**src/rtl/roba_mult_pipe.sv**
```systemverilog
// Pipelined rounding-based approximate (RoBA) multiplier with signed/unsigned operands,
// runtime exact/approximate mode, valid/ready flow control and an accepted-operation counter.
module roba_mult_pipe #(
    parameter  int A_BW   = 8,
    parameter  int B_BW   = 8,
    parameter  int CNT_BW = 16,
    localparam int R_BW   = A_BW + B_BW + 1
) (
    input  logic              clk,
    input  logic              rst_n,
    input  logic              in_valid,
    output logic              in_ready,
    input  logic [A_BW-1:0]   in_a,
    input  logic [B_BW-1:0]   in_b,
    input  logic              in_signed,
    input  logic              in_exact,
    output logic              out_valid,
    input  logic              out_ready,
    output logic [R_BW-1:0]   out_r,
    output logic [CNT_BW-1:0] op_count
);

    localparam int MW = (A_BW > B_BW) ? A_BW : B_BW;
    localparam int EW = $clog2(A_BW + B_BW + 2);

    // Exponent of the nearest power of two; the bit just below the leading one decides
    // whether to round up, so ties go up. Callers handle the zero case separately.
    function automatic logic [EW-1:0] round_exp(input logic [MW-1:0] x);
        logic [MW:0] below;
        below     = {x, 1'b0};
        round_exp = '0;
        for (int i = 0; i < MW; i++) begin
            if (x[i]) begin
                round_exp = below[i] ? EW'(i + 1) : EW'(i);
            end
        end
    endfunction

    logic              stall;
    logic              advance;
    logic              take;

    logic              v1;
    logic              s1;
    logic              ex1;
    logic [A_BW-1:0]   ma1;
    logic [B_BW-1:0]   mb1;

    logic              v2;
    logic              s2;
    logic [R_BW-1:0]   t1_2;
    logic [R_BW-1:0]   t2_2;
    logic [R_BW-1:0]   t3_2;

    logic [A_BW-1:0]   mag_a;
    logic [B_BW-1:0]   mag_b;
    logic              sign_in;

    logic [EW-1:0]     exp_a;
    logic [EW-1:0]     exp_b;
    logic              zero_a;
    logic              zero_b;
    logic [R_BW-1:0]   term_arb;
    logic [R_BW-1:0]   term_bra;
    logic [R_BW-1:0]   term_arbr;
    logic [R_BW-1:0]   prod_exact;
    logic [R_BW-1:0]   p;

    assign stall    = out_valid & ~out_ready;
    assign advance  = ~stall;
    assign in_ready = ~stall;
    assign take     = in_valid & in_ready;

    // The negated minimum signed value wraps back onto itself, which read as unsigned is 2^(W-1).
    assign mag_a   = (in_signed & in_a[A_BW-1]) ? -in_a : in_a;
    assign mag_b   = (in_signed & in_b[B_BW-1]) ? -in_b : in_b;
    assign sign_in = in_signed & (in_a[A_BW-1] ^ in_b[B_BW-1]);

    assign exp_a  = round_exp(MW'(ma1));
    assign exp_b  = round_exp(MW'(mb1));
    assign zero_a = (ma1 == '0);
    assign zero_b = (mb1 == '0);

    // Rounded operands are powers of two, so every partial product is a shift.
    assign term_arb   = zero_a ? '0 : (R_BW'(mb1) << exp_a);
    assign term_bra   = zero_b ? '0 : (R_BW'(ma1) << exp_b);
    assign term_arbr  = (zero_a | zero_b) ? '0 : (R_BW'(1) << (exp_a + exp_b));
    assign prod_exact = R_BW'(ma1) * R_BW'(mb1);

    // Exact mode reuses the first term slot so the combine stage needs no mode mux.
    assign p = t1_2 + t2_2 - t3_2;

    always_ff @(posedge clk) begin
        if (!rst_n) begin
            v1        <= 1'b0;
            s1        <= 1'b0;
            ex1       <= 1'b0;
            ma1       <= '0;
            mb1       <= '0;
            v2        <= 1'b0;
            s2        <= 1'b0;
            t1_2      <= '0;
            t2_2      <= '0;
            t3_2      <= '0;
            out_valid <= 1'b0;
            out_r     <= '0;
            op_count  <= '0;
        end else begin
            if (take) begin
                op_count <= op_count + CNT_BW'(1);
            end
            if (advance) begin
                v1        <= in_valid;
                s1        <= sign_in;
                ex1       <= in_exact;
                ma1       <= mag_a;
                mb1       <= mag_b;

                v2        <= v1;
                s2        <= s1;
                t1_2      <= ex1 ? prod_exact : term_arb;
                t2_2      <= ex1 ? '0 : term_bra;
                t3_2      <= ex1 ? '0 : term_arbr;

                out_valid <= v2;
                out_r     <= s2 ? -p : p;
            end
        end
    end

endmodule
```
**config.mk**
```make
export PLATFORM = asap7
export DESIGN_NAME = roba_mult_pipe
export DESIGN_NICKNAME = d
export VERILOG_FILES = /design/src/rtl/roba_mult_pipe.sv
export SDC_FILE = /design/constraint.sdc
export NUM_CORES = 1
export LEC_CHECK = 0
export BUFFER_PORTS_ARGS = -buffer_cell BUFx3_ASAP7_75t_R
export CAP_MARGIN = 0
export CORE_ASPECT_RATIO = 0.75
export CORE_MARGIN = 1
export CORE_UTILIZATION = 52
export CORNER = TC
export CTS_CLUSTER_SIZE = 28
export DETAILED_ROUTE_END_ITERATION = 10
export PLACE_DENSITY = 0.74
export SKIP_CTS_REPAIR_TIMING = 1
export SLEW_MARGIN = 20
export SYNTH_ARGS = -nofsm -noshare
export SYNTH_HDL_FRONTEND = slang
export SYNTH_SLANG_ARGS = --single-unit
```
**constraint.sdc**
```tcl
# times in ps, capacitances in fF
create_clock -name clk -period 750 [get_ports clk]
set_input_delay 112.5 -clock clk [delete_from_list [all_inputs] [get_ports clk]]
set_output_delay 112.5 -clock clk [all_outputs]
set_load 1 [all_outputs]
```
# Yosys cells after proc, flatten, opt, wreduce, memory -nomap -nowiden
# Cells that the tools add are included.
# word_totals
ff_bits,106
word_cells,72
out_inout_bits,35
inputBits,22
# classes
multipliers,1
mux,37
n_shift,3
n_addsub,7
bitwise_logic,9
n_reduce_logical,2
# ops
operator,count
$mux W17,7
$mux W5,12
$shl A8 B5 Y17,2
$add A17 B17 Y17,1
$neg A17 Y17,1
$shl A1 B5 Y17 const A,1
$sub A17 B17 Y17,1
$add A16 B1 Y16 const B,1
$logic_not A8 Y1,2
$mul A8 B8 Y16,1
$mux W8,2
$neg A8 Y8,2
$mux W2,6
$mux W4,2
$mux W1,6
$mux W3,2
$add A5 B5 Y5,1
$and A1 B1 Y1,5
$not A1 Y1,2
$or A1 B1 Y1,1
$xor A1 B1 Y1,1

# Logic depth before layout (Yosys ltp)
# Gate-level depths: netlist of run 1.
# depth
word_depth,12
mapped_depth,21

# Least setup slack after synthesis of run 1
# Ideal clock, no wire load.
# synth_path
path_kind,register to register
start,reg ma1[1]
end,reg t1_2[13]
period_less_slack_ps,779.7
t_arrival_ps,761.8
t_required_ps,732.1
path_slack_ps,-29.7
path_stages_with_launch,22
path_cell_list,DFFHQNx1 BUFx2 BUFx2 OR4x1 INVx1 FAx1 XOR2x2 FAx1 FAx1 INVx1 FAx1 FAx1 MAJx2 MAJx2 MAJx2 MAJx2 AND2x2 OR3x1 OA211x2 XNOR2x2 OA211x2 OA21x2
# synth_between
elab_chain_cells,10
# synth_rtl
element,line_no,text
start: declaration,46,logic [A_BW-1:0] ma1;
start signal: assignment,116,ma1 <= mag_a;
"parallel branches: the longest is 9 deep, another holds $mul A8 B8 Y16",-,
$mux W17 *,121,t1_2 <= ex1 ? prod_exact : term_arb;
end signal: assignment,121,
end: declaration,51,logic [R_BW-1:0] t1_2;
# Every way passes the cells marked *.
# A chain may end at the register's enable or synchronous reset.

# Final worst setup path of run 1
# layout_path
start,reg mb1[3]
end,reg t1_2[13]
# layout_between
elab_chain_cells,3
# layout_rtl
element,line_no,text
start: declaration,47,logic [B_BW-1:0] mb1;
start signal: assignment,117,mb1 <= mag_b;
"parallel branches: the longest is 2 deep, another holds $mul A8 B8 Y16",-,
$mux W17 *,121,
# Marks and branches as above.

==> results of run 1 <==
[cells by family after synthesis]
| kind of cell | Yosys count |
|---|---|
| AOI/OAI and AO/OA | 284 |
| adders and majority gates | 75 |
| buffers and inverters | 213 |
| DFF | 104 |
| and+or+nand+nor | 385 |
| xor gates and xnor gates | 111 |
[state kept, by name, summed over array words and instances, names as in the netlist]
| register | count |
|---|---|
| out_r | 17 |
| op_count | 16 |
| ex1 | 1 |
| v1 | 1 |
| s1 | 1 |
| t1_2 | 16 |
| t2_2 | 16 |
| ma1 | 8 |
| mb1 | 8 |
| s2 | 1 |
| t3_2 | 17 |
| v2 | 1 |
| out_valid | 1 |
[synthesized netlist by cell type, types with 4 or more instances]
| cell | instances |
|---|---|
| AND2x2_ASAP7_75t_R | 74 |
| AND3x1_ASAP7_75t_R | 36 |
| AND4x1_ASAP7_75t_R | 11 |
| AO21x1_ASAP7_75t_R | 59 |
| AO221x1_ASAP7_75t_R | 12 |
| AO22x1_ASAP7_75t_R | 6 |
| AO32x1_ASAP7_75t_R | 22 |
| AOI211x1_ASAP7_75t_R | 5 |
| AOI21x1_ASAP7_75t_R | 12 |
| BUFx2_ASAP7_75t_R | 72 |
| DFFHQNx1_ASAP7_75t_R | 104 |
| FAx1_ASAP7_75t_R | 48 |
| INVx1_ASAP7_75t_R | 139 |
| MAJx2_ASAP7_75t_R | 27 |
| NAND2x1_ASAP7_75t_R | 76 |
| NOR2x1_ASAP7_75t_R | 88 |
| OA211x2_ASAP7_75t_R | 74 |
| OA21x2_ASAP7_75t_R | 52 |
| OAI21x1_ASAP7_75t_R | 19 |
| OAI22x1_ASAP7_75t_R | 7 |
| OR2x2_ASAP7_75t_R | 38 |
| OR3x1_ASAP7_75t_R | 36 |
| OR4x1_ASAP7_75t_R | 15 |
| OR5x1_ASAP7_75t_R | 4 |
| XNOR2x2_ASAP7_75t_R | 62 |
| XOR2x2_ASAP7_75t_R | 48 |
[stage by stage]
stage / util / instances / TNS, ps
floorplan: - / 1172 / -0.613
global placement: 0.548 / 1287 / 0
detailed placement: 0.548 / 1287 / -2.23
CTS: 0.557 / 1303 / -3.38
global route: 0.562 / 1316 / -0.899
finish: 0.562 / 1316 / 0
[worst max-delay path, delay by kind of cell, from the launching register on]
family / cells / cell delay [ps]
compound gates: 3 / 88
flops: 1 / 62
xor+xnor: 2 / 67
simple gates: 3 / 92
buf+inv: 3 / 61
fa+ha+maj: 9 / 343
[routing by layer]
| metal | up-vias | share of wire | track usage | routed length (um) |
|---|---|---|---|---|
| M1 | 3922 | - | - | - |
| M2 | 5638 | 0.44 | 0.271 | 1230 |
| M3 | 592 | 0.44 | 0.174 | 1240 |
| M4 | 38 | 0.11 | 0.0295 | 316 |
| M5 | 0 | 0.010 | 0.0119 | 28 |
| M6 | 0 | 0 | 0 | 0 |
| M7 | - | 0 | 0 | 0 |
[cell usage in the layout, fill, tap and decap left out, types with 48 or more instances in the layout]
cell type / instances
OA21x2_ASAP7_75t_R: 52
XOR2x2_ASAP7_75t_R: 48
OA211x2_ASAP7_75t_R: 74
AO21x1_ASAP7_75t_R: 59
AND2x2_ASAP7_75t_R: 74
DFFHQNx1_ASAP7_75t_R: 102
NAND2x1_ASAP7_75t_R: 76
BUFx3_ASAP7_75t_R: 90
FAx1_ASAP7_75t_R: 48
NOR2x1_ASAP7_75t_R: 88
INVx1_ASAP7_75t_R: 139
XNOR2x2_ASAP7_75t_R: 62
[power by group through the flow]
stage                     registers, W  logic [W]  clock network [W]
final                         0.000217   0.000550          0.0000952
after CTS                     0.000217   0.000545          0.0000971
after global routing          0.000219   0.000572           0.000102
after detailed placement      0.000225   0.000544                  0
after floorplan               0.000220   0.000491                  0
after global placement        0.000225   0.000540                  0
[path summary, 6_finish.rpt]
check / from / depth (start not counted) / end / slack, ps
worst max-delay path: mb1[3] / 20 / t1_2[13] / 21
worst min register to register: out_r[12] / 2 / out_r[12] / 66
worst max register to register: mb1[3] / 20 / t1_2[13] / 21
worst min-delay path: out_r[12] / 2 / out_r[12] / 66
[layout make-up]
type                            count  share of cell area
Clock buffer                        9             0.00616
Clock inverter                      7             0.00978
Inverter                          141              0.0417
Multi-Input combinational cell    855               0.660
Sequential cell                   104               0.204
Tap cell                          104              0.0203
Timing Repair Buffer               96              0.0585
==> qor.log, run 1 <==
qor: logic_synthesis.synth.yosys.warnings 1
qor: logic_synthesis.synth_flop_cell DFFHQNx1_ASAP7_75t_R
qor: placed_design.dpl-instance-area 145 um^2
qor: logic_synthesis.post_synthesis_xor_xnor_area_fraction 0.127
qor: finish.insertedDiodeCount 0
qor: critical_path.endpoint_class_of_the_critical_path register
qor: clocking.cts_buffers 9
qor: power_and_ir_drop.power-per-cell-area 5780 nW/um^2
qor: detailed_routing.post-route-drc-count 0
qor: logic_synthesis.cell_type_with_the_highest_aggregate_area_in_the_netlist DFFHQNx1_ASAP7_75t_R
qor: finish.final_layout_size_suffix_gt1_frac 0.416
qor: logic_synthesis.synth_cell_types 41
qor: power_and_ir_drop.totalPowerFinal 0.000862 W
qor: critical_path.timing.critical_path.from_type register
qor: detailed_routing.detail_route.wl_per_cell 2.13 um
qor: timing.min_tclk_post_route 729 ps
qor: logic_synthesis.synth.top_cells.by_area DFFHQNx1_ASAP7_75t_R (22%), XNOR2x2_ASAP7_75t_R (7.1%), FAx1_ASAP7_75t_R (7.0%)
qor: logic_synthesis.synthSimpleGateAreaFrac 0.247
qor: power_and_ir_drop.clock_power_share 0.110
qor: timing.transition_time_at_the_pin_with_the_least_slew_margin 202 ps
qor: placed_design.dp_worst_setup_slack -2.23 ps
qor: finish.num-fill-cells 1382
qor: critical_path.cp.arrival 787 ps
qor: power_and_ir_drop.power.share.combinational 0.638
qor: clocking.cts-htree-levels 3
qor: timing.maxSlewViolCount 0
qor: critical_path.timing.critical_path.fanout_max 3
qor: power_and_ir_drop.power.share.switching 0.391
qor: die.core_area 265 um^2
qor: logic_synthesis.syn_area_per_cell 0.120 um^2
qor: critical_path.cp_data_required_time 808 ps
qor: placed_design.hpwlAfterDp 2.14 mm
qor: grt.global_route.overflow_total 0
qor: clocking.tritoncts done
qor: detailed_routing.routed_via_density 7.74
qor: hold_path.worst_min_delay_path_category reg -> reg
qor: logic_synthesis.synthArstFlopShare 0
qor: logic_synthesis.post_synth_fa_ha_maj_area_fraction 0.0952
qor: detailed_routing.vias 10190
qor: timing.tcrit_tclk_final 0.971
qor: grt.grt_pass1_wl 4.43 mm
qor: logic_synthesis.synth.cell_area 140 um^2
qor: clocking.cts_sinks 104
qor: grt.largest_net_degree_at_the_start_of_global_routing 93
qor: critical_path.timing.critical_path.cells OR4x1, INVx1, FAx1, BUFx3, XOR2x2, FAx1, FAx1, INVx1, FAx1, FAx1, MAJx2, MAJx2, MAJx2, MAJx2, AND2x2, OR3x1, OA211x2, XNOR2x2, OA211x2, OA21x2
qor: logic_synthesis.synth_comb_area_leader simple AND/OR/NAND/NOR gates
qor: clocking.clk_root_buffer_cell BUFx4_ASAP7_75t_R
qor: detailed_routing.dr.first_iter.drc_count 233
qor: power_and_ir_drop.max-vdd-ir-drop 2.19 mV
qor: finish.final_area 149 um^2
qor: timing.fin_worst_skew 5.86 ps
qor: die.floorplan.die.height 16.2 um
qor: logic_synthesis.synth-compound-area-share 0.233
qor: logic_synthesis.seq_area_frac_synth 0.216
qor: finish.area.growth.synth_to_final 6.35%
qor: placed_design.numPortBuffers 56
qor: power_and_ir_drop.seq_power_share 0.252
qor: critical_path.crit_path_top_delay_cell DFFHQNx1_ASAP7_75t_R
qor: outcome.run_status finished, final reports clean
qor: timing.fmax 1.37 GHz
qor: detailed_routing.route.final.wire_length 2.81 mm
qor: critical_path.worst_path_largest_cell_delay 62 ps
qor: finish.fin_nets 1277
qor: die.rows 52
qor: logic_synthesis.syn-instance-count 1172
qor: timing.final_hold_viol_count 0
qor: detailed_routing.number_of_iterations_in_the_first_detailed_routing_pass 4
qor: finish.area.sequential 30.4 um^2
qor: clocking.clk_latency 71 ps
qor: clocking.clk_pin_slew_worst_paths 33 ps
qor: timing.holdWs 65.7 ps
qor: power_and_ir_drop.internal-power 0.000525 W
qor: timing.final_critical_path_setup_slack 21.4 ps
qor: clocking.clockBufferDepth 2
qor: critical_path.worst-setup-path-type reg -> reg
qor: logic_synthesis.synth_fp_nets 1242
qor: placed_design.gpl.final_weighted_congestion 0.612
qor: job.max-cap-violations 0
qor: logic_synthesis.number_of_storage_elements_in_the_synthesis_netlist 104
qor: die.die_area 340 um^2
qor: grt.grt_usage 0.0993
qor: die.ios 57
qor: die.floorplan.initialDensity 0.528
qor: die.die_w 21.0 um
qor: detailed_routing.drt.antenna.violating_nets 0
qor: finish.multi_input_area 98.4 um^2
qor: critical_path.worst_path_most_repeated_cell FAx1_ASAP7_75t_R
qor: power_and_ir_drop.static-leakage-power 133 nW
qor: logic_synthesis.yosys.area.top_type_share 0.216
qor: power_and_ir_drop.switching_power 0.000337 W
qor: grt.first_global_vias 8890
qor: timing.max-slew-margin-rel 0.368
qor: timing.setup-violations-final 0
(Power assumes the default switching activity.)
==> run 2: changes to the inputs <==
--- a/config.mk
+++ b/config.mk
@@ -7,13 +7,14 @@
 export LEC_CHECK = 0
 export BUFFER_PORTS_ARGS = -buffer_cell BUFx3_ASAP7_75t_R
 export CAP_MARGIN = 0
+export CELL_PAD_IN_SITES_DETAIL_PLACEMENT = 2
+export CELL_PAD_IN_SITES_GLOBAL_PLACEMENT = 2
 export CORE_ASPECT_RATIO = 0.75
-export CORE_MARGIN = 1
-export CORE_UTILIZATION = 52
+export CORE_UTILIZATION = 37
 export CORNER = TC
 export CTS_CLUSTER_SIZE = 28
 export DETAILED_ROUTE_END_ITERATION = 10
-export PLACE_DENSITY = 0.74
+export PLACE_DENSITY_LB_ADDON = 0.1
 export SKIP_CTS_REPAIR_TIMING = 1
 export SLEW_MARGIN = 20
 export SYNTH_ARGS = -nofsm -noshare
==> qor.log, run 2 (synthesized netlist as in run 1, its figures left out) <==
qor: outcome.run_status finished, final reports clean
qor: finish.layout.core_utilization 0.401
qor: detailed_routing.detail_route.wl_per_cell 2.53 um
qor: power_and_ir_drop.totalPowerFinal 0.000892 W
qor: timing.max-slew-margin-rel 0.478
qor: timing.tcrit_tclk_final 0.968
qor: grt.grt_pass1_wl 5.30 mm
qor: critical_path.cp_data_required_time 796 ps
qor: placed_design.dpl-instance-area 146 um^2
qor: detailed_routing.number_of_iterations_in_the_first_detailed_routing_pass 4
qor: finish.area.sequential 30.3 um^2
qor: finish.layout_common_cells INVx1_ASAP7_75t_R (138), DFFHQNx1_ASAP7_75t_R (104), BUFx3_ASAP7_75t_R (98)
qor: die.floorplan.die.height 18.9 um
qor: critical_path.timing.critical_path.from_type register
qor: detailed_routing.drt.antenna.violating_nets 0
qor: grt.global_route.overflow_total 0
qor: die.die_w 24.5 um
qor: critical_path.r2r_slack 24 ps
qor: timing.min_tclk_post_route 726 ps
qor: critical_path.cp_top_delay_family adder cells
qor: critical_path.worst_path_largest_cell_delay 61 ps
qor: grt.grt_usage 0.0903
qor: timing.maxSlewViolCount 0
qor: critical_path.worstRegToRegCells 20
qor: power_and_ir_drop.static-leakage-power 135 nW
qor: timing.rsz0062_at_grt false
qor: die.floorplan.initialDensity 0.374
qor: finish.final_area 150 um^2
qor: detailed_routing.dr.first_iter.drc_count 258
qor: finish.final_layout_size_suffix_gt1_frac 0.418
qor: clocking.tritoncts done
qor: finish.layout_top_registers out_r: 17 flops, t3_2: 17 flops
qor: critical_path.worst-setup-path-type reg -> reg
qor: finish.num-fill-cells 2355
qor: die.ios 57
qor: finish.multi_input_area 98.4 um^2
qor: critical_path.cp.arrival 772 ps
qor: detailed_routing.routed_via_density 7.60
qor: power_and_ir_drop.max-vdd-ir-drop 2.96 mV
qor: clocking.clk_latency 61 ps
qor: clocking.cts_buffers 9
qor: placed_design.gpl.final_weighted_congestion 0.577
qor: clocking.clockBufferDepth 2
qor: die.die_area 462 um^2
qor: job.max-cap-violations 0
qor: die.rows 62
qor: placed_design.hpwlAfterDp 2.63 mm
qor: critical_path.critical_path.n_buffers_inverters 2
qor: finish.area.growth.synth_to_final 7.34%
qor: critical_path.timing.critical_path.fanout_max 17
qor: placed_design.numPortBuffers 56
qor: timing.final_hold_viol_count 0
qor: finish.layout.cells.most_common INVx1_ASAP7_75t_R
qor: hold_path.worst_min_delay_path_category reg -> reg
qor: timing.fmax 1.38 GHz
qor: timing.transition_time_at_the_pin_with_the_least_slew_margin 167 ps
qor: critical_path.critical_path_depth 20
qor: finish.fin_nets 1284
qor: clocking.clk_pin_slew_worst_paths 22 ps
qor: timing.fin_worst_skew 6.57 ps
qor: power_and_ir_drop.power-per-cell-area 5930 nW/um^2
qor: clocking.cts_sinks 104
qor: grt.largest_net_degree_at_the_start_of_global_routing 93
qor: die.core_area 375 um^2
qor: timing.holdWs 67.6 ps
qor: detailed_routing.route.final.wire_length 3.40 mm
qor: clocking.cts-htree-levels 3
qor: clocking.clk_root_buffer_cell BUFx8_ASAP7_75t_R
qor: detailed_routing.post-route-drc-count 0
qor: critical_path.endpoint_class_of_the_critical_path register
qor: finish.insertedDiodeCount 0
qor: grt.first_global_vias 9486
qor: critical_path.timing.critical_path.cells BUFx6f, NOR2x1, XNOR2x2, XOR2x2, XOR2x2, FAx1, FAx1, INVx1, FAx1, FAx1, MAJx2, MAJx2, MAJx2, MAJx2, AND2x2, OR3x1, OA211x2, XNOR2x2, OA211x2, OA21x2
qor: timing.setup-violations-final 0
qor: critical_path.crit_path_top_delay_cell FAx1_ASAP7_75t_R
qor: detailed_routing.vias 10203
qor: hold_path.hold-path-cell-count 2
-- run 2: worst register-to-register path: cells and delay by family, from the launching register on --
family / cells / stage delay, ps
simple gates: 3 / 70
compound gates: 3 / 87
fa+ha+maj: 8 / 307
buf+inv: 2 / 53
xor+xnor: 4 / 135
flops: 1 / 59
-- run 2: final timing paths --
path	from	to
max	ma1[0]	t1_2[13]
min	out_r[12]	out_r[12]
max reg2reg	ma1[0]	t1_2[13]
min reg2reg	out_r[12]	out_r[12]
-- run 2: where the power goes --
part	switching, W	internal (W)	leakage, nW
Combinational	0.000259	0.000298	108
Sequential	0.0000175	0.000201	23.2
Clock	0.0000685	0.0000484	3.31
Total	0.000345	0.000547	135
-- run 2: area by class of cell --
class                           instances  share of cell area
Multi-Input combinational cell        855               0.654
Sequential cell                       104               0.202
Timing Repair Buffer                  103              0.0618
Inverter                              141              0.0414
Tap cell                              124              0.0240
Clock buffer                            9              0.0105
Clock inverter                          7             0.00688
-- run 2: layer usage --
layer | vias to the layer above | routed length, um | GRT usage
M3 | 337 | 1470 | 0.156
M6 | 0 | 0 | 0
M7 | - | 0 | 0
M4 | 38 | 183 | 0.0203
M2 | 5892 | 1710 | 0.255
M1 | 3936 | - | -
M5 | 0 | 35 | 0.0115
-- run 2: metrics by stage --
stage          setup WS [ps]  TNS, ps  cells
6_report                23.9        0   1343
5_1_grt                 1.32        0   1343
4_1_cts                -11.6    -20.1   1323
3_5_place_dp           -9.73    -15.6   1307
3_3_place_gp            5.59        0   1307
2_1_floorplan         -0.613   -0.613   1172
==> run 3: changes to the inputs <==
--- a/config.mk
+++ b/config.mk
@@ -15,6 +15,7 @@
 export CTS_CLUSTER_SIZE = 28
 export DETAILED_ROUTE_END_ITERATION = 10
 export PLACE_DENSITY_LB_ADDON = 0.1
+export REMOVE_ABC_BUFFERS = 1
 export SKIP_CTS_REPAIR_TIMING = 1
 export SLEW_MARGIN = 20
 export SYNTH_ARGS = -nofsm -noshare
==> constraint.sdc (replaced) <==
# times in ps, capacitances in fF
create_clock -name clk -period 750 [get_ports clk]
set_input_delay 37.5 -clock clk [delete_from_list [all_inputs] [get_ports clk]]
set_output_delay 37.5 -clock clk [all_outputs]
set_load 1 [all_outputs]
==> qor.log, run 3 (synthesized netlist as in run 1, its figures left out) <==
qor: outcome.run_status finished, final reports clean
qor: die.core_area 375 um^2
qor: finish.insertedDiodeCount 0
qor: detailed_routing.drt.antenna.violating_nets 0
qor: hold_path.worstHoldStart rst_n
qor: power_and_ir_drop.max-vdd-ir-drop 1.92 mV
qor: detailed_routing.detail_route.wl_per_cell 2.55 um
qor: die.floorplan.initialDensity 0.374
qor: die.rows 62
qor: die.die_w 24.5 um
qor: critical_path.critical_path_depth 20
qor: timing.fin_worst_skew 7.77 ps
qor: critical_path.worst_path_most_repeated_cell FAx1_ASAP7_75t_R
qor: timing.tcrit_tclk_final 0.975
qor: timing.min_tclk_post_route 731 ps
qor: grt.largest_net_degree_at_the_start_of_global_routing 93
qor: clocking.clk_root_buffer_cell BUFx8_ASAP7_75t_R
qor: hold_path.hold-path-cell-count 2
qor: critical_path.timing.critical_path.fanout_max 4
qor: finish.final_area 150 um^2
qor: placed_design.dpl-instance-area 146 um^2
qor: placed_design.numPortBuffers 56
qor: hold_path.worst_min_delay_path_category in -> reg
qor: critical_path.critical_path.n_buffers_inverters 3
qor: critical_path.worst_path_largest_cell_delay 67 ps
qor: grt.grt_pass1_wl 5.27 mm
qor: clocking.cts-htree-levels 3
qor: timing.tns_setup 0 ps
qor: timing.transition_time_at_the_pin_with_the_least_slew_margin 193 ps
qor: job.max-cap-violations 0
qor: timing.setup-violations-final 0
qor: clocking.clk_latency 63 ps
qor: critical_path.worstRegToRegCells 20
qor: placed_design.placed_cells 1311
qor: clocking.cts_buffers 9
qor: critical_path.crit_path_top_delay_cell DFFHQNx1_ASAP7_75t_R
qor: die.die_area 462 um^2
qor: timing.max-slew-margin-rel 0.397
qor: timing.fmax 1.37 GHz
qor: critical_path.endpoint_class_of_the_critical_path register
qor: critical_path.cp-startpoint mb1[3]
qor: detailed_routing.vias 10245
qor: finish.final_layout_size_suffix_gt1_frac 0.415
qor: clocking.tritoncts done
qor: clocking.cts_sinks 104
qor: finish.fin_nets 1276
qor: timing.maxSlewViolCount 0
qor: finish.layout.cells.most_common INVx1_ASAP7_75t_R
qor: power_and_ir_drop.static-leakage-power 134 nW
qor: die.floorplan.die.height 18.9 um
qor: power_and_ir_drop.power-per-cell-area 5940 nW/um^2
qor: timing.holdWs 4.86 ps
qor: finish.layout.cells.non_filler 1335
qor: detailed_routing.route.final.wire_length 3.40 mm
qor: die.ios 57
qor: critical_path.cp.arrival 786 ps
qor: detailed_routing.dr.first_iter.drc_count 253
qor: timing.final_hold_viol_count 0
qor: placed_design.gpl.final_weighted_congestion 0.573
qor: critical_path.cp_top_delay_family adder cells
qor: critical_path.cp_data_required_time 805 ps
qor: detailed_routing.post-route-drc-count 0
qor: grt.first_global_vias 9663
qor: grt.grt_usage 0.0898
qor: finish.layout_common_cells INVx1_ASAP7_75t_R (139), DFFHQNx1_ASAP7_75t_R (103), BUFx3_ASAP7_75t_R (89)
qor: grt.global_route.overflow_total 0
qor: detailed_routing.number_of_iterations_in_the_first_detailed_routing_pass 5
qor: clocking.clk_pin_slew_worst_paths 27 ps
qor: critical_path.reg2reg_from mb1[3]
qor: finish.layout_top_registers out_r: 17 flops, t3_2: 17 flops
qor: placed_design.hpwlAfterDp 2.66 mm
qor: finish.area.growth.synth_to_final 7.01%
qor: clocking.clockBufferDepth 2
qor: detailed_routing.routed_via_density 7.67
qor: critical_path.timing.critical_path.from_type register
qor: critical_path.timing.critical_path.cells OR4x1, INVx1, FAx1, BUFx3, XOR2x2, FAx1, FAx1, INVx1, FAx1, FAx1, MAJx2, MAJx2, MAJx2, MAJx2, AND2x2, OR3x1, OA211x2, XNOR2x2, OA211x2, OA21x2
qor: critical_path.worst-setup-path-type reg -> reg
## run 3: worst reg2reg max path: stages, from the launching register on
cell	delay, ps
DFFHQNx1_ASAP7_75t_R	67
OR4x1_ASAP7_75t_R	42
INVx1_ASAP7_75t_R	15
FAx1_ASAP7_75t_R	44
BUFx3_ASAP7_75t_R	26
XOR2x2_ASAP7_75t_R	36
FAx1_ASAP7_75t_R	56
FAx1_ASAP7_75t_R	31
INVx1_ASAP7_75t_R	21
FAx1_ASAP7_75t_R	43
FAx1_ASAP7_75t_R	37
MAJx2_ASAP7_75t_R	37
MAJx2_ASAP7_75t_R	31
MAJx2_ASAP7_75t_R	31
MAJx2_ASAP7_75t_R	32
AND2x2_ASAP7_75t_R	24
OR3x1_ASAP7_75t_R	28
OA211x2_ASAP7_75t_R	40
XNOR2x2_ASAP7_75t_R	29
OA211x2_ASAP7_75t_R	31
OA21x2_ASAP7_75t_R	25
## run 3: final timing paths
check	endpoint	slack [ps]
worst max register to register	t1_2[13]	19
worst min-delay path	op_count[10]	5
worst max-delay path	t1_2[13]	19
worst min register to register	out_r[12]	66
## run 3: layer usage
layer / part of all wire / routed length, um / GRT usage
M2: 0.50 / 1720 / 0.255
M7: 0 / 0 / 0
M3: 0.43 / 1460 / 0.153
M4: 0.052 / 177 / 0.0201
M6: 0 / 0 / 0
M5: 0.012 / 41 / 0.0130
## run 3: final cells by class
| class | count | area, um^2 |
|---|---|---|
| Timing Repair Buffer | 95 | 8.63 |
| Inverter | 141 | 6.21 |
| Clock inverter | 7 | 1.24 |
| Sequential cell | 104 | 30.3 |
| Fill cell | 2315 | 225 |
| Tap cell | 124 | 3.62 |
| Clock buffer | 9 | 1.57 |
| Multi-Input combinational cell | 855 | 98.4 |
## run 3: through the flow
step / utilization / setup WS [ps] / total power [W]
2_1_floorplan: - / -29.8 / 0.000699
5_1_grt: 0.400 / -3.86 / 0.000927
3_3_place_gp: 0.390 / -8.68 / 0.000777
4_1_cts: 0.398 / -16.1 / 0.000897
6_report: 0.400 / 18.9 / 0.000891
3_5_place_dp: 0.390 / -15.4 / 0.000781
## run 3: power by group
part | leakage, nW | internal (W) | total, W | switching, W
Sequential | 23.3 | 0.000201 | 0.000218 | 0.0000174
Combinational | 107 | 0.000296 | 0.000554 | 0.000258
Clock | 3.29 | 0.0000485 | 0.000119 | 0.0000706
Total | 134 | 0.000545 | 0.000891 | 0.000346
